<file path="config.mk">
export PLATFORM = ihp-sg13g2
export DESIGN_NAME = motor_pwm_ctrl
export DESIGN_NICKNAME = d
export VERILOG_FILES = /design/src/rtl/motor_pwm_pkg.sv /design/src/rtl/motor_pwm_chan.sv /design/src/rtl/motor_pwm_ctrl.sv
export SDC_FILE = /design/constraint.sdc
export NUM_CORES = 1
export LEC_CHECK = 0
export ABC_CLOCK_PERIOD_IN_PS = 3480
export BUFFER_PORTS_ARGS = -buffer_cell sg13g2_buf_2
export CAP_MARGIN = 20
export CORE_ASPECT_RATIO = 1.5
export CORE_MARGIN = 22
export CORE_UTILIZATION = 43
export CTS_CLUSTER_SIZE = 7
export DETAILED_ROUTE_END_ITERATION = 10
export PLACE_DENSITY = 0.69
export RECOVER_POWER = 100
export SYNTH_ARGS = -nofsm -noshare
export SYNTH_HDL_FRONTEND = slang
export SYNTH_HIERARCHICAL = 1
export SYNTH_SLANG_ARGS = --single-unit
</file>
<file path="constraint.sdc">
create_clock -name w5 -period 3.48 [get_ports w5]
set_clock_uncertainty 0.05 [all_clocks]
set_input_delay 0.348 -clock w5 [delete_from_list [all_inputs] [get_ports w5]]
set_output_delay 0.348 -clock w5 [all_outputs]
set_load 0.05 [all_outputs]
</file>
<file path="src/rtl/motor_pwm_pkg.sv">
// motor_pwm_pkg: channel state encoding and switch-level to duty-fraction decode
package motor_pwm_pkg;
    typedef enum logic [2:0] {STOP, FWD, REV, DRAIN, DEAD} state_t;
    localparam int K_L0 = 4;
    localparam int K_L1 = 3;
    localparam int K_L2 = 2;
    localparam int K_L3 = 1;
    function automatic int level_k(input logic [3:0] nib);
        return nib[0] ? K_L0 : nib[1] ? K_L1 : nib[2] ? K_L2 : nib[3] ? K_L3 : 0;
    endfunction
endpackage

</file>
<file path="src/rtl/motor_pwm_chan.sv">
// motor_pwm_chan: one H-bridge channel -- switch decode, direction FSM, duty ramp, PWM compare
module motor_pwm_chan
    import motor_pwm_pkg::*;
#(
    parameter int PERIOD    = 100,
    parameter int RAMP_STEP = 25,
    parameter int DEADTIME  = 2,
    parameter int CW        = $clog2(PERIOD),
    parameter int DW        = $clog2(PERIOD + 1)
) (
    input  logic          w5,
    input  logic          rst_n,
    input  logic          wrap,
    input  logic [CW-1:0] cnt,
    input  logic [7:0]    sw,
    output logic          pwm_en,
    output logic          in1,
    output logic          in2,
    output logic          busy,
    output logic          conflict
);
    localparam int TW = DEADTIME > 1 ? $clog2(DEADTIME) : 1;
    state_t        state_q, state_d;
    logic [DW-1:0] duty_q, duty_d, target;
    logic [TW-1:0] dead_q, dead_d;
    logic          dir_q, dir_d, req_fwd, req_rev, req_opp, draining;
    function automatic logic [DW-1:0] ramp(input logic [DW-1:0] d, input logic [DW-1:0] t);
        int di, ti;
        di = int'(d);
        ti = int'(t);
        return DW'(di < ti ? (di + RAMP_STEP > ti ? ti : di + RAMP_STEP)
                           : (di - RAMP_STEP < ti ? ti : di - RAMP_STEP));
    endfunction
    always_comb begin
        req_fwd  = |sw[3:0] && !(|sw[7:4]);
        req_rev  = |sw[7:4] && !(|sw[3:0]);
        req_opp  = dir_q ? req_fwd : req_rev;
        target   = DW'(PERIOD * (req_fwd ? level_k(sw[3:0]) : req_rev ? level_k(sw[7:4]) : 0) / 4);
        draining = state_q == DRAIN || req_opp;
        state_d  = state_q;
        duty_d   = duty_q;
        dir_d    = dir_q;
        dead_d   = dead_q;
        if (wrap) begin
            if (state_q == STOP || state_q == DEAD) begin
                if (state_q == STOP || int'(dead_q) + 1 >= DEADTIME) begin
                    duty_d  = ramp(duty_q, target);
                    state_d = req_fwd ? FWD : req_rev ? REV : STOP;
                    dir_d   = req_rev || (dir_q && !req_fwd);
                    dead_d  = '0;
                end else begin
                    dead_d = dead_q + 1'b1;
                end
            end else begin
                // a reversal first drains to zero under the old direction, then enters dead time
                duty_d  = ramp(duty_q, draining ? '0 : target);
                state_d = duty_d != '0 ? (draining ? DRAIN : state_q) : (draining ? DEAD : STOP);
            end
        end
        pwm_en   = DW'(cnt) < duty_q;
        in1      = state_q == FWD || (state_q == DRAIN && !dir_q);
        in2      = state_q == REV || (state_q == DRAIN && dir_q);
        busy     = rst_n && (state_q == DRAIN || state_q == DEAD || duty_q != target
                             || (state_q != STOP && req_opp));
        conflict = rst_n && |sw[3:0] && |sw[7:4];
    end
    always_ff @(posedge w5 or negedge rst_n) begin
        if (!rst_n) begin
            state_q <= STOP;
            duty_q  <= '0;
            dir_q   <= 1'b0;
            dead_q  <= '0;
        end else begin
            state_q <= state_d;
            duty_q  <= duty_d;
            dir_q   <= dir_d;
            dead_q  <= dead_d;
        end
    end
endmodule

</file>
<file path="src/rtl/motor_pwm_ctrl.sv">
// motor_pwm_ctrl: N_CH L298 motor channels sharing one PWM counter.
// Define MOTOR_SW_SYNC_EN to pass sw through 2-flop synchronisers before decode.
module motor_pwm_ctrl #(
    parameter int N_CH      = 2,
    parameter int PERIOD    = 100,
    parameter int RAMP_STEP = 25,
    parameter int DEADTIME  = 2
) (
    input  logic              w5,
    input  logic              rst_n,
    input  logic [8*N_CH-1:0] sw,
    output logic [N_CH-1:0]   pwm_en,
    output logic [N_CH-1:0]   in1,
    output logic [N_CH-1:0]   in2,
    output logic [N_CH-1:0]   busy,
    output logic [N_CH-1:0]   conflict
);
    localparam int CW = $clog2(PERIOD);
    logic [CW-1:0]     cnt_q, cnt_d;
    logic              wrap;
    logic [8*N_CH-1:0] sw_s;
    always_comb begin
        wrap  = cnt_q == CW'(PERIOD - 1);
        cnt_d = wrap ? '0 : cnt_q + 1'b1;
    end
    always_ff @(posedge w5 or negedge rst_n) begin
        if (!rst_n) cnt_q <= '0;
        else        cnt_q <= cnt_d;
    end
`ifdef MOTOR_SW_SYNC_EN
    logic [8*N_CH-1:0] meta_q, sync_q;
    always_ff @(posedge w5 or negedge rst_n) begin
        if (!rst_n) begin
            meta_q <= '0;
            sync_q <= '0;
        end else begin
            meta_q <= sw;
            sync_q <= meta_q;
        end
    end
    assign sw_s = sync_q;
`else
    assign sw_s = sw;
`endif
    for (genvar i = 0; i < N_CH; i++) begin : g_chan
        motor_pwm_chan #(.PERIOD(PERIOD), .RAMP_STEP(RAMP_STEP), .DEADTIME(DEADTIME)) u_chan (
            .w5       (w5),
            .rst_n    (rst_n),
            .wrap     (wrap),
            .cnt      (cnt_q),
            .sw       (sw_s[8*i +: 8]),
            .pwm_en   (pwm_en[i]),
            .in1      (in1[i]),
            .in2      (in2[i]),
            .busy     (busy[i]),
            .conflict (conflict[i])
        );
    end
endmodule

</file>
<file path="ihp-sg13g2_excerpts/config.mk">
# Some lines of ihp-sg13g2/config.mk
# The design's config.mk overrides what is set with ?=.
export DONT_USE_CELLS += \
sg13g2_lgcp_1 \
sg13g2_sighold \
sg13g2_slgcp_1 \
sg13g2_dfrbp_2
export IO_PLACER_V ?= Metal2
export IO_PLACER_H ?= Metal3
export CORE_MARGIN ?= 17.5
export PLACE_DENSITY ?= 0.65
export MIN_ROUTING_LAYER    ?= Metal2
export MAX_ROUTING_LAYER    ?= Metal5
</file>
<file path="ihp-sg13g2_excerpts/tech.lef">
# Some lines of ihp-sg13g2/lef/sg13g2_tech.lef
LAYER Metal2
  TYPE ROUTING ;
  DIRECTION VERTICAL ;
  PITCH 0.48 ;
  WIDTH 0.20 ;
END Metal2
LAYER Metal3
  TYPE ROUTING ;
  DIRECTION HORIZONTAL ;
  PITCH 0.42 ;
  WIDTH 0.20 ;
END Metal3
LAYER Metal4
  TYPE ROUTING ;
  DIRECTION VERTICAL ;
  PITCH 0.48 ;
  WIDTH 0.20 ;
END Metal4
LAYER Metal5
  TYPE ROUTING ;
  DIRECTION HORIZONTAL ;
  PITCH 0.42 ;
  WIDTH 0.20 ;
END Metal5
# Some lines of ihp-sg13g2/lef/sg13g2_stdcell.lef
SITE CoreSite
  CLASS CORE ;
  SIZE 0.48 BY 3.78 ;
END CoreSite
</file>
<file path="ihp-sg13g2_excerpts/setRC.tcl">
# Some lines of ihp-sg13g2/setRC.tcl
# kohm/um and pF/um, for estimates until the routed wires are extracted.
set_layer_rc -layer Metal2 -resistance 2.53519E-03 -capacitance 1.69121E-04
set_layer_rc -layer Metal3 -resistance 1.54329E-03 -capacitance 1.82832E-04
set_layer_rc -layer Metal4 -resistance 6.31424E-04 -capacitance 1.66454E-04
set_layer_rc -layer Metal5 -resistance 6.84051E-04 -capacitance 8.57431E-05
set_wire_rc -signal -resistance 2.07259E-03 -capacitance 1.73072E-04
set_wire_rc -clock -resistance 2.48603E-03 -capacitance 1.44812E-04
</file>
<file path="ihp-sg13g2_excerpts/cells.lib">
/* An excerpt, not the whole library; the values are those that the flow read. Cells: for some kinds
   of gate, the type with the most instances after synthesis of the first run. Some cells of the
   worst setup path after synthesis of the first run are included. Some of that path's arcs have
   their delay table, with only the index points near the path's slews and loads. Where several
   tables fit an arc's edges, the slowest sets its delay; tables that set no delay on this path are
   left out. Further tables are examples, with their first few index points only. Other cells,
   attributes and tables are omitted. */
/* ihp-sg13g2/lib/sg13g2_stdcell_typ_1p20V_25C.lib */
library (sg13g2_stdcell_typ_1p20V_25C) {
  delay_model : table_lookup;
  capacitive_load_unit (1,pf);
  leakage_power_unit : "1pW";
  time_unit : "1ns";
  voltage_unit : "1V";
  nom_temperature : 25;
  nom_voltage : 1.2;
  operating_conditions (sg13g2_stdcell_typ_1p20V_25C) {
    process : 1;
    temperature : 25;
    voltage : 1.2;
  }
  power_lut_template (POWER_7x7ds1) {
    variable_1 : input_transition_time;
    variable_2 : total_output_net_capacitance;
  }
  lu_table_template (TIMING_DELAY_7x7ds1) {
    variable_1 : input_net_transition;
    variable_2 : total_output_net_capacitance;
  }
  cell (sg13g2_a21oi_1) {
    area : 9.072;
    pin (Y) {
      direction : "output";
      function : "!((A1*A2)+B1)";
      max_capacitance : 0.3;
      timing () {
        related_pin : "A1";
        timing_sense : negative_unate;
        timing_type : combinational;
        cell_fall (TIMING_DELAY_7x7ds1) {
          index_1 ("0.0966, 0.174, 0.3294");
          index_2 ("0.001, 0.0234, 0.039");
          values ( \
            "0.0686326, 0.176287, 0.240891", \
            "0.0868663, 0.213236, 0.281434", \
            "0.112125, 0.271752, 0.351187" \
          );
        }
      }
    }
    pin (A1) {
      direction : "input";
      capacitance : 0.00301392;
    }
    pin (A2) {
      direction : "input";
      capacitance : 0.00304949;
    }
    pin (B1) {
      direction : "input";
      capacitance : 0.00287829;
    }
  }
  cell (sg13g2_buf_4) {
    area : 14.5152;
    pin (X) {
      direction : "output";
      function : "A";
      max_capacitance : 1.2;
      timing () {
        related_pin : "A";
        timing_sense : positive_unate;
        timing_type : combinational;
        cell_fall (TIMING_DELAY_7x7ds1) {
          index_1 ("0.0186, 0.0966");
          index_2 ("0.001, 0.0936, 0.156");
          values ( \
            "0.0624446, 0.126646, 0.162059", \
            "0.0998451, 0.165055, 0.200625" \
          );
        }
      }
    }
    pin (A) {
      direction : "input";
      capacitance : 0.00370215;
    }
  }
  cell (sg13g2_mux2_1) {
    area : 18.144;
    pin (X) {
      direction : "output";
      function : "(!S*A0)+(S*A1)";
      max_capacitance : 0.3;
      timing () {
        related_pin : "S";
        timing_sense : negative_unate;
        timing_type : combinational;
        when : "(A0 * !A1)";
        cell_fall (TIMING_DELAY_7x7ds1) {
          index_1 ("0.0186, 0.0966");
          index_2 ("0.001, 0.0234");
          values ( \
            "0.138607, 0.204684", \
            "0.171992, 0.237997" \
          );
        }
      }
    }
    pin (A0) {
      direction : "input";
      capacitance : 0.00278055;
    }
    pin (A1) {
      direction : "input";
      capacitance : 0.00288461;
    }
    pin (S) {
      direction : "input";
      capacitance : 0.00505031;
    }
  }
  cell (sg13g2_nand2_1) {
    area : 7.2576;
    cell_leakage_power : 81.2456;
    pin (Y) {
      direction : "output";
      function : "!(A*B)";
      max_capacitance : 0.3;
    }
    pin (A) {
      direction : "input";
      capacitance : 0.00288593;
    }
    pin (B) {
      direction : "input";
      capacitance : 0.00297812;
    }
  }
  cell (sg13g2_nor2_1) {
    area : 7.2576;
    cell_leakage_power : 82.9235;
    pin (Y) {
      direction : "output";
      function : "!(A+B)";
      max_capacitance : 0.3;
    }
    pin (A) {
      direction : "input";
      capacitance : 0.00304068;
    }
    pin (B) {
      direction : "input";
      capacitance : 0.00291906;
    }
  }
  cell (sg13g2_nor3_1) {
    area : 9.072;
    pin (Y) {
      direction : "output";
      function : "!(A+B+C)";
      max_capacitance : 0.3;
      timing () {
        related_pin : "C";
        timing_sense : negative_unate;
        timing_type : combinational;
        cell_rise (TIMING_DELAY_7x7ds1) {
          index_1 ("0.0966, 0.174");
          index_2 ("0.001, 0.0234");
          values ( \
            "0.079928, 0.28532", \
            "0.0963977, 0.315647" \
          );
        }
      }
    }
    pin (A) {
      direction : "input";
      capacitance : 0.00301098;
    }
    pin (B) {
      direction : "input";
      capacitance : 0.00302226;
    }
    pin (C) {
      direction : "input";
      capacitance : 0.00289876;
    }
  }
  cell (sg13g2_o21ai_1) {
    area : 9.072;
    cell_leakage_power : 126.64;
    pin (Y) {
      direction : "output";
      function : "!((A1+A2)*B1)";
      max_capacitance : 0.3;
      internal_power () {
        related_pin : "B1";
        rise_power (POWER_7x7ds1) {
          index_1 ("0.0186, 0.0966");
          index_2 ("0.001, 0.0234");
          values ( \
            "0.00172614, 0.00224959", \
            "0.00156982, 0.00200902" \
          );
        }
      }
    }
    pin (A1) {
      direction : "input";
      capacitance : 0.00337155;
    }
    pin (A2) {
      direction : "input";
      capacitance : 0.0033406;
    }
    pin (B1) {
      direction : "input";
      capacitance : 0.00320963;
    }
  }
  cell (sg13g2_or4_1) {
    area : 14.5152;
    pin (X) {
      direction : "output";
      function : "(A+B+C+D)";
      max_capacitance : 0.3;
      timing () {
        related_pin : "A";
        timing_sense : positive_unate;
        timing_type : combinational;
        cell_fall (TIMING_DELAY_7x7ds1) {
          index_1 ("0.0186, 0.0966");
          index_2 ("0.001, 0.0234");
          values ( \
            "0.186325, 0.273292", \
            "0.21251, 0.299456" \
          );
        }
      }
    }
    pin (A) {
      direction : "input";
      capacitance : 0.00258785;
    }
    pin (B) {
      direction : "input";
      capacitance : 0.00249715;
    }
    pin (C) {
      direction : "input";
      capacitance : 0.00246439;
    }
    pin (D) {
      direction : "input";
      capacitance : 0.00238229;
    }
  }
}
</file>
Yosys cells after proc, flatten, opt, wreduce, memory -nomap -nowiden
Index checks and enable logic that the tools add are counted.
Storage, ports and cells
  bits in registers: 31
  output and inout port bits: 10
Cells by class
  add/subtract/negate cells: 9
  $mul: 2
  order comparisons: 16
  equality and inequality tests: 15
  mux-type cells: 57
  reduce and logical (&&, ||, !) cells: 62
Operator list (number)
  two-way mux 32 bit: 16
  two-way mux 7 bit: 19
  >= comparator 32 x 3 -> 1 bit, second input constant: 2
  multiplier 6 x 32 -> 7 bit, first input constant: 2
  less-than comparator 7 bit: 6
  two-way mux 3 bit: 12
  > comparator 8 x 7 -> 1 bit: 4
  less-than comparator 8 bit: 4
  logical AND 1 bit: 18
  logical OR 1 bit: 18
  adder 7 x 5 -> 8 bit, second input constant: 2
  OR reduction 4 bit: 4
  subtractor 7 x 5 -> 8 bit, second input constant: 2
  inequality test 7 bit: 2
  nonzero test 7 bit: 2
  == test 3 x 2 -> 1 bit, second input constant: 4
  AND reduction 3 bit: 4
  zero test 1 bit: 8
  two-way mux 1 bit: 8
  AND reduction 2 bit: 4
  adder 7 x 1 -> 7 bit, second input constant: 1
  == test 7 bit, second input constant: 1
  == test 3 x 1 -> 1 bit, second input constant: 2
  == test 3 bit, second input constant: 2
  other kinds (7): 14

Logic depth before layout (Yosys ltp)
Gate-level depths: netlist of the first run.
  depth in word-level cells: 14
  mapped depth: 16

By module
Netlist of the first run, hierarchy kept.
By module, submodules not included
  motor_pwm_chan: times used 2, cells an instance 420, area each 4958.3 µm²
  motor_pwm_ctrl: times used 1, cells an instance 38, area each 649.6 µm²

Worst setup path after synthesis of the first run
No wires, ideal clock.
  path type: input -> register
  from: input port sw[6]
  to: register g_chan[0].u_chan.state_q[2]
  arrival time: 2.314 ns
  path slack: 0.992 ns
  stages: 15
  buffers on the path: 4
  path through: buf_4 -> or4_1 -> buf_4 -> or3_2 -> a221oi_1 -> buf_4 -> nand3b_1 -> nand4_1 -> nor3_1 -> a21o_1 -> buf_4 -> mux2_1 -> nor4_2 -> a21oi_1 -> or4_1
Between the ends
  longest elaborated chain between the ends: 13
  elaborated cells between the ends (all ways): 25
  those cells by class: 1 x mul; 3 x order compare; 1 x eq/ne; 13 x mux; 7 x reduce/logical
Ends and longest elaborated chain
  start, declared: RTL line motor_pwm_ctrl.sv:11  | input logic [8*N_CH-1:0] sw,
  two-way mux 32 bit (3 in series): RTL line motor_pwm_pkg.sv:9  | return nib[0] ? K_L0 : nib[1] ? K_L1 : nib[2] ? K_L2 : nib[3] ? K_L3 : 0;
  two-way mux 32 bit (2 in series): RTL line motor_pwm_chan.sv:38  | target = DW'(PERIOD * (req_fwd ? level_k(sw[3:0]) : req_rev ? level_k(sw[7:4]) : 0) / 4);
  multiplier 6 x 32 -> 7 bit: RTL line motor_pwm_chan.sv:38
  two-way mux 7 bit: RTL line motor_pwm_chan.sv:56  | duty_d = ramp(duty_q, draining ? '0 : target);
  less-than comparator 8 bit / > comparator 8 x 7 -> 1 bit (equally long branches): RTL line motor_pwm_chan.sv:32, motor_pwm_chan.sv:31
  two-way mux 7 bit (on tied branches): RTL line motor_pwm_chan.sv:32, motor_pwm_chan.sv:31
  two-way mux 7 bit: RTL line motor_pwm_chan.sv:31  | return DW'(di < ti ? (di + RAMP_STEP > ti ? ti : di + RAMP_STEP)
  nonzero test 7 bit: RTL line motor_pwm_chan.sv:57  | state_d = duty_d != '0 ? (draining ? DRAIN : state_q) : (draining ? DEAD : STOP);
  inequality test 3 x 1 -> 1 bit (no line) / two-way mux 3 bit (equally long branches)
  AND reduction 3 bit (no line) / two-way mux 3 bit (equally long branches)
  end signal, assigned: RTL line motor_pwm_chan.sv:74  | state_q <= state_d;
  end, declared: RTL line motor_pwm_chan.sv:23  | state_t state_q, state_d;
Several ways; a longest one is shown, not always the timed one.
A chain may end at the register's enable or synchronous reset.

Final worst setup path of the first run
  from: input port sw[6]
  to: register g_chan[0].u_chan.duty_q[3]
Between the ends
  longest elaborated chain between the ends: 11
  elaborated cells between the ends (all ways): 27
  those cells by class: 1 x mul; 6 x order compare; 15 x mux; 5 x reduce/logical
Ends and longest elaborated chain
  two-way mux 32 bit (3 in series): RTL line motor_pwm_pkg.sv:9
  two-way mux 32 bit (2 in series): RTL line motor_pwm_chan.sv:38
  multiplier 6 x 32 -> 7 bit: RTL line motor_pwm_chan.sv:38
  two-way mux 7 bit (tied with other cells): RTL line motor_pwm_chan.sv:56
  less-than comparator 8 bit (tied with other cells): RTL line motor_pwm_chan.sv:32  | : (di - RAMP_STEP < ti ? ti : di - RAMP_STEP));
  two-way mux 7 bit (on tied branches): RTL line motor_pwm_chan.sv:32, motor_pwm_chan.sv:31
  two-way mux 7 bit (on tied branches): RTL line motor_pwm_chan.sv:31, motor_pwm_chan.sv:46
  two-way mux 7 bit (*): RTL line motor_pwm_chan.sv:45  | if (state_q == STOP || state_q == DEAD) begin
  end signal, assigned: RTL line motor_pwm_chan.sv:75  | duty_q <= duty_d;
  end, declared: RTL line motor_pwm_chan.sv:24  | logic [DW-1:0] duty_q, duty_d, target;
Mark *: on every way between the ends. The rest lies on a longest branch, timed or not. The select of a mux whose other input is x is not followed.

Use of the excerpt's cells after synthesis of the first run
Instances and area
  o21ai_1: number 103, total area 934.4 µm²
  nor2_1: number 93, total area 675.0 µm²
  nand2_1: number 71, total area 515.3 µm²
  a21oi_1: number 62, total area 562.5 µm²
  mux2_1: number 29, total area 526.2 µm²
  nor3_1: number 28, total area 254.0 µm²
  buf_4: number 18, total area 261.3 µm²
  or4_1: number 8, total area 116.1 µm²
  other types (32): number 466, total area 6721.5 µm²
  all cells: number 878, total area 10566.2 µm²

Cell delays on the worst setup path before layout of the first run
No wires, ideal clock.
Start of the path
  path type: input -> register
  arrival at the input port: 0.3480 ns
Arcs
  buf_4: pins A -> X, edges fall -> fall, input slew 0.0000 ns, fanout 6, load capacitance 0.0198 pF, cell delay 0.0665 ns
  or4_1: pins A -> X, edges fall -> fall, input slew 0.0295 ns, fanout 1, load capacitance 0.0036 pF, cell delay 0.1999 ns
  buf_4: pins A -> X, edges fall -> fall, input slew 0.0438 ns, fanout 8, load capacitance 0.0223 pF, cell delay 0.0894 ns
  or3_2: pins C -> X, edges fall -> fall, input slew 0.0327 ns, fanout 4, load capacitance 0.0118 pF, cell delay 0.1740 ns
  a221oi_1: pins A2 -> Y, edges fall -> rise, input slew 0.0548 ns, fanout 1, load capacitance 0.0039 pF, cell delay 0.1582 ns
  buf_4: pins A -> X, edges rise -> rise, input slew 0.1254 ns, fanout 8, load capacitance 0.0254 pF, cell delay 0.1440 ns
  nand3b_1: pins A_N -> Y, edges rise -> rise, input slew 0.0464 ns, fanout 3, load capacitance 0.0096 pF, cell delay 0.0917 ns
  nand4_1: pins B -> Y, edges rise -> fall, input slew 0.0759 ns, fanout 2, load capacitance 0.0057 pF, cell delay 0.1283 ns
  nor3_1: pins C -> Y, edges fall -> rise, input slew 0.1054 ns, fanout 2, load capacitance 0.0056 pF, cell delay 0.1247 ns
  a21o_1: pins B1 -> X, edges rise -> rise, input slew 0.1208 ns, fanout 1, load capacitance 0.0039 pF, cell delay 0.1023 ns
  buf_4: pins A -> X, edges rise -> rise, input slew 0.0327 ns, fanout 5, load capacitance 0.0217 pF, cell delay 0.0954 ns
  mux2_1: pins S -> X, edges rise -> fall, input slew 0.0393 ns, fanout 2, load capacitance 0.0080 pF, cell delay 0.1681 ns
  nor4_2: pins B -> Y, edges fall -> rise, input slew 0.0499 ns, fanout 3, load capacitance 0.0080 pF, cell delay 0.1590 ns
  a21oi_1: pins A1 -> Y, edges rise -> fall, input slew 0.1338 ns, fanout 1, load capacitance 0.0024 pF, cell delay 0.0848 ns
  or4_1: pins C -> X, edges fall -> fall, input slew 0.0552 ns, fanout 1, load capacitance 0.0014 pF, cell delay 0.1799 ns
At the end point
  arrival time: 2.3142 ns
  required time: 3.3061 ns
  path slack: 0.9919 ns

==> metrics.md, run 1 <==
| Metric | Value |
|---|---|
| Status | `finished clean` |
| Period utilization | `0.867` |
| Ys flop type | `dfrbpq_1` |
| Setup TNS | `0 ns` |
| Setup Fix Bufs, Post-CTS | `0` |
| Metal4 Use GR | `0.0158` |
| Area of the multi-input gates | `~7500 sq um` |
| Reg area | `around 1500 sq um` |
| Switching share of total power | `0.292` |
| Gr busiest metal | `Metal2` |
| CTS tree | `built` |
| Crit path capture type | `flip-flop` |
| HPWL after detailed placement | `21900 microns` |
| VDD IR max | `about 0.0030 V` |
| DRC Markers | `0` |
| Cell internal pwr | `787 uW` |
| Net switching power | `325 uW` |
| Routed wl Metal3 | `~9500 microns` |
| Hold path depth | `1` |
| Metal2 WL | `13000 microns` |
| Via count | `around 7000` |
| Cells after Synth | `878` |
| Placed cell count | `between 800 and 900` |
| Sequential power share | `0.451` |
| Synthesized flop and latch total | `31` |
| Yosys Warn Count | `5` |
| WP data arrival | `around 3.0 ns` |
| Metal4 routed WL | `4040 microns` |
| Vias in the first global route | `about 6200` |
| Leak | `approximately 0.9 uW` |
| Share of cells above drive strength 1 | `0.0805` |
| CTS HTree Levels | `3` |
| Setup violations, final | `0` |
| Port Buffers | `27` |
| Pins over their fanout limit | `0` |
| CTS root buf | `buf_8` |
| Die X | `about 170 microns` |
| R2r startpoint | `g_chan[0].u_chan/duty_q[1]` |
| Critical path startpoint category | `primary input` |
| Post-synthesis sequential area ratio | `0.144` |
| Worst Setup SP | `sw[6]` |
| Leading area contributor after synthesis | `dfrbpq_1` |
| FF-to-FF setup slack | `about 0.55 ns` |
| Clock period minus worst slack | `between 3 and 4 ns` |
| Unique masters post-synth | `40` |
| Total GRT Usage | `0.0887` |
| CP required | `roughly 3.5 ns` |
| Synth Area per Inst | `approximately 12 sq um` |
| Tap Count | `0` |
| Row count | `50` |
| Combinational share of power | `0.289` |
| Hold Crit Class | `reg -> reg` |
| Die height | `236 microns` |
| Fin nets | `roughly 930` |
| RSZ-0062 raised after global routing | `no` |
| Hold_sp | `cnt_q[0]` |
| Max-slew headroom | `0.733` |
| GR Util Metal2 | `0.250` |
| Starting Density | `0.438` |
| Mapped Area | `around 11000 sq um` |
| Global-route wire length before repair | `~41000 microns` |
| Max Root-Sink Buffers | `2` |
| Routed wire per std cell | `29.3 microns` |
| Area grow syn2layout | `-2.73%` |
| Max Cap Viol | `0` |
| Dominant cells by area after synthesis | `dfrbpq_1 14%, o21ai_1 8.8%, buf_8 6.7%` |
| Synthesized Nets | `between 800 and 900` |
| Cts repair resizes | `0` |
| Final antenna-violating net count | `0` |
| Clock transition at path regs | `around 0.030 ns` |
| Worst-Margin Slew | `between 0.6 and 0.7 ns` |
| Metal3 GRT Util | `0.107` |
| Worst reg-to-reg path cell count | `12` |
| Max Transition Viols Final | `0` |
| Hold violation total from the final report | `0` |
| Maximum clock frequency | `332 MHz` |
| Initial antenna violation count | `0` |
| Share of the synthesized area in the top cell type | `0.144` |
| Hold Path End | `cnt_q[1]` |
| Pwr per Cell Area | `~110 nW/um^2` |
| Clock sinks | `31` |
| RR Endpoint | `g_chan[0].u_chan/state_q[2]` |
| Critical path class | `in -> reg` |
| Worst-path fanout max | `8` |
| Clk Latency, worst-skew pair | `0.17 ns` |
| Starting DRC count in detailed routing | `680` |
| DRT Wirelength | `roughly 27000 microns` |
| Clk pwr share | `0.260` |
| Total gr overflow | `0` |
| Core box area | `roughly 24000 sq um` |
| Pre-antenna DRT Iters | `5` |
| CTS buffer count | `9` |
| IO Pins | `28` |
| Vias per cell | `roughly 7.7` |
| CTS Hold Bufs | `0` |
| Die area | `~41000 sq um` |
| Non-Filler Instances | `approximately 910` |
| RePlAce Congestion | `0.511` |
| # fillers | `around 1600` |
| Diode count | `0` |
| Largest net degree at the start of global routing | `9` |
-- worst max path at each step --
| stage | to | depth (start not counted) |
|---|---|---|
| global route | g_chan[0].u_chan/duty_q[3] | 14 |
| finish | g_chan[0].u_chan/duty_q[3] | 14 |
| floorplan | g_chan[0].u_chan/state_q[2] | 15 |
| global placement | g_chan[1].u_chan/state_q[1] | 12 |
| CTS | g_chan[1].u_chan/state_q[1] | 12 |
| detailed placement | g_chan[1].u_chan/state_q[1] | 12 |
-- worst max-delay path, cell delays in order --
cell and delay (ns):
buf_2 0.08, or4_1 0.30, or3_2 0.22, nand2_1 0.12
buf_1 0.21, buf_1 0.17, nand2_1 0.21, a221oi_1 0.13
or4_1 0.16, a21oi_1 0.09, nor3_1 0.53, mux2_1 0.28
a21oi_1 0.09, o21ai_1 0.06
-- cells in the final DEF (no fill, tap or decap), types with 24 or more instances in the layout --
cell type and n:
nand3_1 51, buf_1 84, inv_1 29, nand2_1 72
a221oi_1 42, mux2_1 29, dfrbpq_1 31, xnor2_1 24
o21ai_1 103, a21oi_1 62, nor2_1 94, nor3_1 30
and2_1 25
-- registers in the layout, indices dropped and copies added, names as in the netlist --
signal	flops
g_chan.u_chan/dir_q	2
g_chan.u_chan/state_q	6
g_chan.u_chan/duty_q	14
g_chan.u_chan/dead_q	2
cnt_q	7
-- synth_stat cells (22+ instances only) --
cell,n
o21ai_1,103
nor2_1,93
nand2_1,71
a21oi_1,62
nand3_1,51
a221oi_1,42
dfrbpq_1,31
buf_8,30
mux2_1,29
buf_1,28
inv_1,28
nor3_1,28
and2_1,25
xnor2_1,24
a22oi_1,22
-- layout make-up --
type / count / area share
Multi-Input combinational cell: 728 / 0.734
Sequential cell: 31 / 0.148
Timing Repair Buffer: 104 / 0.0770
Clock buffer: 9 / 0.0207
Inverter: 34 / 0.0198
Clock inverter: 1 / 0.000530
-- stage by stage --
step | total power [uW] | utilization | setup slack, ns | hold WS, ns | instance area (sq um)
after floorplan | 782 | - | 0.992 | 0.260 | 10600
after global placement | 820 | 0.420 | 0.435 | 0.274 | 10100
after detailed placement | 821 | 0.420 | 0.437 | 0.275 | 10100
after CTS | 1110 | 0.429 | 0.616 | 0.285 | 10300
after global routing | 1160 | 0.426 | 0.245 | 0.299 | 10300
final | 1110 | 0.426 | 0.464 | 0.285 | 10300
-- routing by layer --
layer / vias up / part of all wire
Metal2: 3207 / 0.49
Metal1: 3251 / -
Metal4: 10 / 0.15
Metal3: 520 / 0.36
Metal5: - / 0.0013
-- logic make-up (layout without fill, tap and decap cells) --
logic type,after synthesis,count (layout),share of synthesized area
buffers and inverters,119,148,0.138
muxes,35,35,0.0611
DFF,31,31,0.144
and+or+nand+nor,422,422,0.380
xor gates and xnor gates,27,27,0.0371
AOI/OAI and AO/OA,244,244,0.240
-- power groups by stage --
stage | clock network, uW | registers, uW | logic [uW]
3_5_place_dp | 0 | 505 | 316
4_1_cts | 295 | 501 | 317
2_1_floorplan | 0 | 496 | 286
5_1_grt | 311 | 503 | 351
3_3_place_gp | 0 | 505 | 315
6_report | 290 | 502 | 322
Note: power is estimated with default switching activity, not from simulation.
==> inputs of run 2 (changes only) <==
--- a/config.mk
+++ b/config.mk
@@ -13,7 +13,6 @@
 export CORE_UTILIZATION = 43
 export CTS_CLUSTER_SIZE = 7
 export DETAILED_ROUTE_END_ITERATION = 10
-export PLACE_DENSITY = 0.69
 export RECOVER_POWER = 100
 export SYNTH_ARGS = -nofsm -noshare
 export SYNTH_HDL_FRONTEND = slang
==> metrics.md, run 2 (synthesized netlist as in run 1, its figures left out) <==
| Metric | Value |
|---|---|
| Total GRT Usage | `0.0916` |
| CTS Hold Bufs | `0` |
| Max reg flops | `14` |
| Row count | `50` |
| Hold_sp | `g_chan[0].u_chan/duty_q[5]` |
| VDD IR max | `approximately 0.0032 V` |
| RSZ-0062 raised after global routing | `no` |
| Largest net degree at the start of global routing | `9` |
| Top Registers | `g_chan.u_chan/duty_q x14, cnt_q x7, g_chan.u_chan/state_q x6` |
| FF-to-FF setup slack | `between 0.3 and 0.4 ns` |
| Crit path top cell by count | `a221oi_1` |
| Hold Crit Class | `reg -> reg` |
| Tap Count | `0` |
| Cts repair resizes | `0` |
| Commonest cells after routing, fill and taps aside | `103 x o21ai_1, 93 x nor2_1, 88 x buf_1` |
| Pins over their fanout limit | `0` |
| Share of cells above drive strength 1 | `0.0751` |
| Area grow syn2layout | `-2.92%` |
| Period utilization | `0.891` |
| Area of the multi-input gates | `around 7600 sq um` |
| Worst-Margin Slew | `a little under 0.6 ns` |
| Slowest cell on crit path | `a221oi_1` |
| Hold Path End | `g_chan[0].u_chan/duty_q[5]` |
| Routed wire per std cell | `30.0 microns` |
| Starting DRC count in detailed routing | `around 700` |
| CP required | `between 3 and 4 ns` |
| Starting Density | `0.438` |
| Worst-path fanout max | `7` |
| Leak | `about 0.9 uW` |
| RePlAce Congestion | `about 0.52` |
| Hold path depth | `2` |
| CTS buffer count | `9` |
| Via count | `~7000` |
| WP data arrival | `slightly above 3 ns` |
| Vias per cell | `a little under 8` |
| Setup violations, final | `0` |
| HPWL after detailed placement | `around 22000 microns` |
| Max Root-Sink Buffers | `2` |
| Reg area | `1520 sq um` |
| Max-slew headroom | `0.769` |
| Die X | `about 170 microns` |
| Initial antenna violation count | `0` |
| DRT Wirelength | `approximately 27000 microns` |
| Maximum clock frequency | `323 MHz` |
| Setup TNS | `0 ns` |
| Critical path class | `reg -> reg` |
| Vias in the first global route | `about 6200` |
| Final antenna-violating net count | `0` |
| Clk Latency, worst-skew pair | `around 0.17 ns` |
| Crit-path max cell delay | `0.41 ns` |
| Total gr overflow | `0` |
| Diode count | `0` |
| Die area | `40600 sq um` |
| Clock period minus worst slack | `about 3.1 ns` |
| CTS HTree Levels | `3` |
| Core box area | `roughly 24000 sq um` |
| WP buf/inv | `1` |
| Setup Fix Bufs, Post-CTS | `0` |
| Port Buffers | `27` |
| Final instance area | `10300 sq um` |
| Max Cap Viol | `0` |
| CTS root buf | `buf_8` |
| Die height | `between 200 and 250 microns` |
| Hold violation total from the final report | `0` |
| DRC Markers | `0` |
| Worst path cell trace | `buf_1 > nor3_1 > nand2b_1 > xnor2_1 > o21ai_1 > a221oi_1 > a221oi_1 > or2_1 > mux2_2 > nor4_2 > a21oi_1 > or4_1` |
| Fin nets | `between 900 and 1000` |
| CTS tree | `built` |
| Crit path capture type | `flip-flop` |
| R2r startpoint | `g_chan[0].u_chan/duty_q[2]` |
| Global-route wire length before repair | `approximately 42000 microns` |
| # fillers | `around 1600` |
| Critical path startpoint category | `flip-flop` |
| Clock transition at path regs | `0.02 ns` |
| Worst reg-to-reg path cell count | `12` |
| Clock sinks | `31` |
| Status | `finished clean` |
| Leading cell type in the layout, fill and taps excluded | `o21ai_1` |
| Most flops, register | `g_chan.u_chan/duty_q` |
| Max Transition Viols Final | `0` |
| Pwr per Cell Area | `109 nW/um^2` |
| RR Endpoint | `g_chan[0].u_chan/state_q[2]` |
| IO Pins | `28` |
| Placed Area | `between 10000 and 15000 sq um` |
| Cell family with most CP delay | `simple AND/OR/NAND/NOR gates` |
| Pre-antenna DRT Iters | `5` |
-- run 2: cell count changes in the layout (fill, tap and decap cells not counted), sizes merged --
cell and delta:
buf -2
-- run 2: layer usage --
metal | up-vias | wire, microns | global-route usage
Metal1 | 3247 | - | -
Metal2 | 3277 | 13900 | 0.266
Metal3 | 473 | 9490 | 0.104
Metal4 | 11 | 3690 | 0.0170
Metal5 | - | 50 | 0
-- run 2: stage by stage --
| step | hold WS, ns | worst slack [ns] | instances | power [uW] | utilization |
|---|---|---|---|---|---|
| 3_3_place_gp | 0.276 | 0.395 | 895 | 825 | 0.419 |
| 4_1_cts | 0.283 | 0.572 | 905 | 1120 | 0.428 |
| 3_5_place_dp | 0.275 | 0.380 | 895 | 825 | 0.419 |
| 5_1_grt | 0.298 | 0.163 | 905 | 1170 | 0.425 |
| 6_report | 0.281 | 0.380 | 905 | 1120 | 0.425 |
| 2_1_floorplan | 0.260 | 0.992 | 878 | 782 | - |
-- run 2: worst max-delay path by stage --
| stage | start | endpoint | cells past startpoint |
|---|---|---|---|
| floorplan | sw[6] | g_chan[0].u_chan/state_q[2] | 15 |
| global placement | sw[6] | g_chan[0].u_chan/state_q[2] | 12 |
| detailed placement | sw[6] | g_chan[0].u_chan/state_q[2] | 12 |
| CTS | sw[6] | g_chan[0].u_chan/state_q[2] | 12 |
| global route | g_chan[0].u_chan/duty_q[2] | g_chan[0].u_chan/state_q[2] | 12 |
| finish | g_chan[0].u_chan/duty_q[2] | g_chan[0].u_chan/state_q[2] | 12 |
-- run 2: where the power goes --
group	total (uW)	internal [uW]	switching [uW]
clock	290	190	99.7
sequential	502	490	11.5
combinational	325	107	218
-- run 2: final cells by class --
cell class / count / area share
clock inverters: 1 / 0.000531
flip-flops and latches: 31 / 0.148
repair buffers: 102 / 0.0746
multi-input cells: 728 / 0.736
inverters: 34 / 0.0198
clock buffers: 9 / 0.0207
-- run 2: tightest hold or removal path, cell delays in order (launching register included) --
cell and delay [ns]:
dfrbpq_1 0.19, inv_4 0.04, a221oi_1 0.07
==> inputs of run 3 (changes only) <==
--- a/config.mk
+++ b/config.mk
@@ -13,6 +13,7 @@
 export CORE_UTILIZATION = 43
 export CTS_CLUSTER_SIZE = 7
 export DETAILED_ROUTE_END_ITERATION = 10
+export PLACE_DENSITY = 0.67
 export RECOVER_POWER = 100
 export SYNTH_ARGS = -nofsm -noshare
 export SYNTH_HDL_FRONTEND = slang
==> metrics.md, run 3 (synthesized netlist as in run 1, its figures left out) <==
| Metric | Value |
|---|---|
| Status | `finished clean` |
| Combinational share of power | `0.288` |
| RSZ-0062 raised after global routing | `no` |
| Setup TNS | `0 ns` |
| Leading cell type in the layout, fill and taps excluded | `o21ai_1` |
| Tap Count | `0` |
| # fillers | `about 1600` |
| Core Util, Final | `0.426` |
| CTS tree | `built` |
| Area grow syn2layout | `-2.76%` |
| Area of the multi-input gates | `about 7600 sq um` |
| DRT Wirelength | `26700 microns` |
| Max Cap Viol | `0` |
| IO Pins | `28` |
| DRC Markers | `0` |
| Critical path class | `in -> reg` |
| Via count | `a little over 7000` |
| Period utilization | `0.861` |
| Starting Density | `0.438` |
| Final instance area | `a little over 10000 sq um` |
| Starting DRC count in detailed routing | `687` |
| Commonest cells after routing, fill and taps aside | `103 x o21ai_1, 93 x nor2_1, 88 x buf_1` |
| Cts repair resizes | `0` |
| Leak | `between 0.8 and 0.9 uW` |
| GR Util Metal2 | `0.254` |
| CP required | `~3.5 ns` |
| Hold Crit Class | `reg -> reg` |
| Die X | `between 150 and 200 microns` |
| Crit path capture type | `flip-flop` |
| Pins over their fanout limit | `0` |
| CTS HTree Levels | `3` |
| Clk pwr share | `0.260` |
| Reg area | `roughly 1500 sq um` |
| Pwr Total | `1110 uW` |
| Non-Filler Instances | `between 900 and 1000` |
| RePlAce Congestion | `slightly above 0.5` |
| Pwr per Cell Area | `~110 nW/um^2` |
| Fin nets | `926` |
| Max Root-Sink Buffers | `2` |
| WP data arrival | `~3.0 ns` |
| HPWL after detailed placement | `approximately 22000 microns` |
| Initial antenna violation count | `0` |
| CTS root buf | `buf_8` |
| Vias in the first global route | `6321` |
| Final antenna-violating net count | `0` |
| VDD IR max | `0.00359 V` |
| Share of cells above drive strength 1 | `0.0772` |
| Port Buffers | `27` |
| Global-route wire length before repair | `41400 microns` |
| Net switching power | `between 300 and 400 uW` |
| Clock period minus worst slack | `about 3 ns` |
| Clk Latency, worst-skew pair | `about 0.17 ns` |
| Gr busiest metal | `Metal2` |
| Diode count | `0` |
| Sequential power share | `0.452` |
| Routed wire per std cell | `around 29 microns` |
| CTS Hold Bufs | `0` |
| Setup violations, final | `0` |
| Core box area | `about 24000 sq um` |
| Switching share of total power | `0.292` |
| Critical path startpoint category | `primary input` |
| Die area | `slightly above 40000 sq um` |
| Row count | `50` |
| Setup Fix Bufs, Post-CTS | `0` |
| Placed Area | `10100 sq um` |
| Placed cell count | `between 800 and 900` |
| Cell internal pwr | `between 700 and 800 uW` |
| Top Registers | `g_chan.u_chan/duty_q x14, cnt_q x7, g_chan.u_chan/state_q x6` |
| Total GRT Usage | `0.0893` |
| Largest net degree at the start of global routing | `9` |
| Worst-Margin Slew | `0.607 ns` |
| Hold violation total from the final report | `0` |
| Clock sinks | `31` |
| Vias per cell | `7.79` |
| Max Transition Viols Final | `0` |
| Clock transition at path regs | `~0.020 ns` |
| Max-slew headroom | `0.758` |
| Maximum clock frequency | `approximately 330 MHz` |
| Die height | `about 240 microns` |
| Pre-antenna DRT Iters | `5` |
| Metal4 Use GR | `0.0137` |
| Worst-path fanout max | `7` |
| CTS buffer count | `9` |
| Metal3 GRT Util | `0.108` |
| Most flops, register | `g_chan.u_chan/duty_q` |
| Max reg flops | `14` |
| Total gr overflow | `0` |
==> run 3: cell type report <==
type                    count  area share
inverters                  34      0.0198
flip-flops and latches     31       0.148
repair buffers            104      0.0763
multi-input cells         728       0.735
clock buffers               9      0.0207
clock inverters             1    0.000530
==> run 3: metrics by stage <==
| step | hold WS (ns) | setup WS [ns] |
|---|---|---|
| global route | 0.272 | 0.251 |
| floorplan | 0.260 | 0.992 |
| CTS | 0.258 | 0.611 |
| global placement | 0.248 | 0.443 |
| finish | 0.261 | 0.484 |
| detailed placement | 0.251 | 0.406 |
==> run 3: metal layers <==
metal	vias to the layer above	wire, microns
Metal1	3261	-
Metal2	3234	13000
Metal3	554	9570
Metal4	12	4120
Metal5	-	45
==> run 3: worst paths after layout <==
check	slack [ns]	end	startpoint	depth (start not counted)
hold reg to reg	0.26	cnt_q[0]	cnt_q[0]	1
min in group asynchronous	0.66	g_chan[1].u_chan/duty_q[6]	rst_n	2
setup reg to reg	0.65	g_chan[1].u_chan/state_q[1]	g_chan[1].u_chan/duty_q[0]	11
setup / recovery	0.48	g_chan[1].u_chan/state_q[1]	sw[11]	14
max in group asynchronous	2.22	g_chan[1].u_chan/state_q[1]	rst_n	4
hold / removal	0.26	cnt_q[0]	cnt_q[0]	1
==> run 3: critical path, stage by stage <==
cell and delay, ns:
buf_1 0.10, nor4_1 0.20, o21ai_1 0.21, a21oi_1 0.33, buf_1 0.23, buf_1 0.19
o21ai_1 0.07, a221oi_1 0.13, or2_1 0.13, a21o_1 0.21, mux2_1 0.21, nor4_1 0.30
and4_1 0.25, o21ai_1 0.07
==> run 3: power groups by stage <==
stage               clock [uW]  sequential (uW)  combinational (uW)
floorplan                    0              496                 286
global placement             0              506                 315
detailed placement           0              506                 315
CTS                        292              502                 317
global route               309              503                 352
finish                     289              502                 321
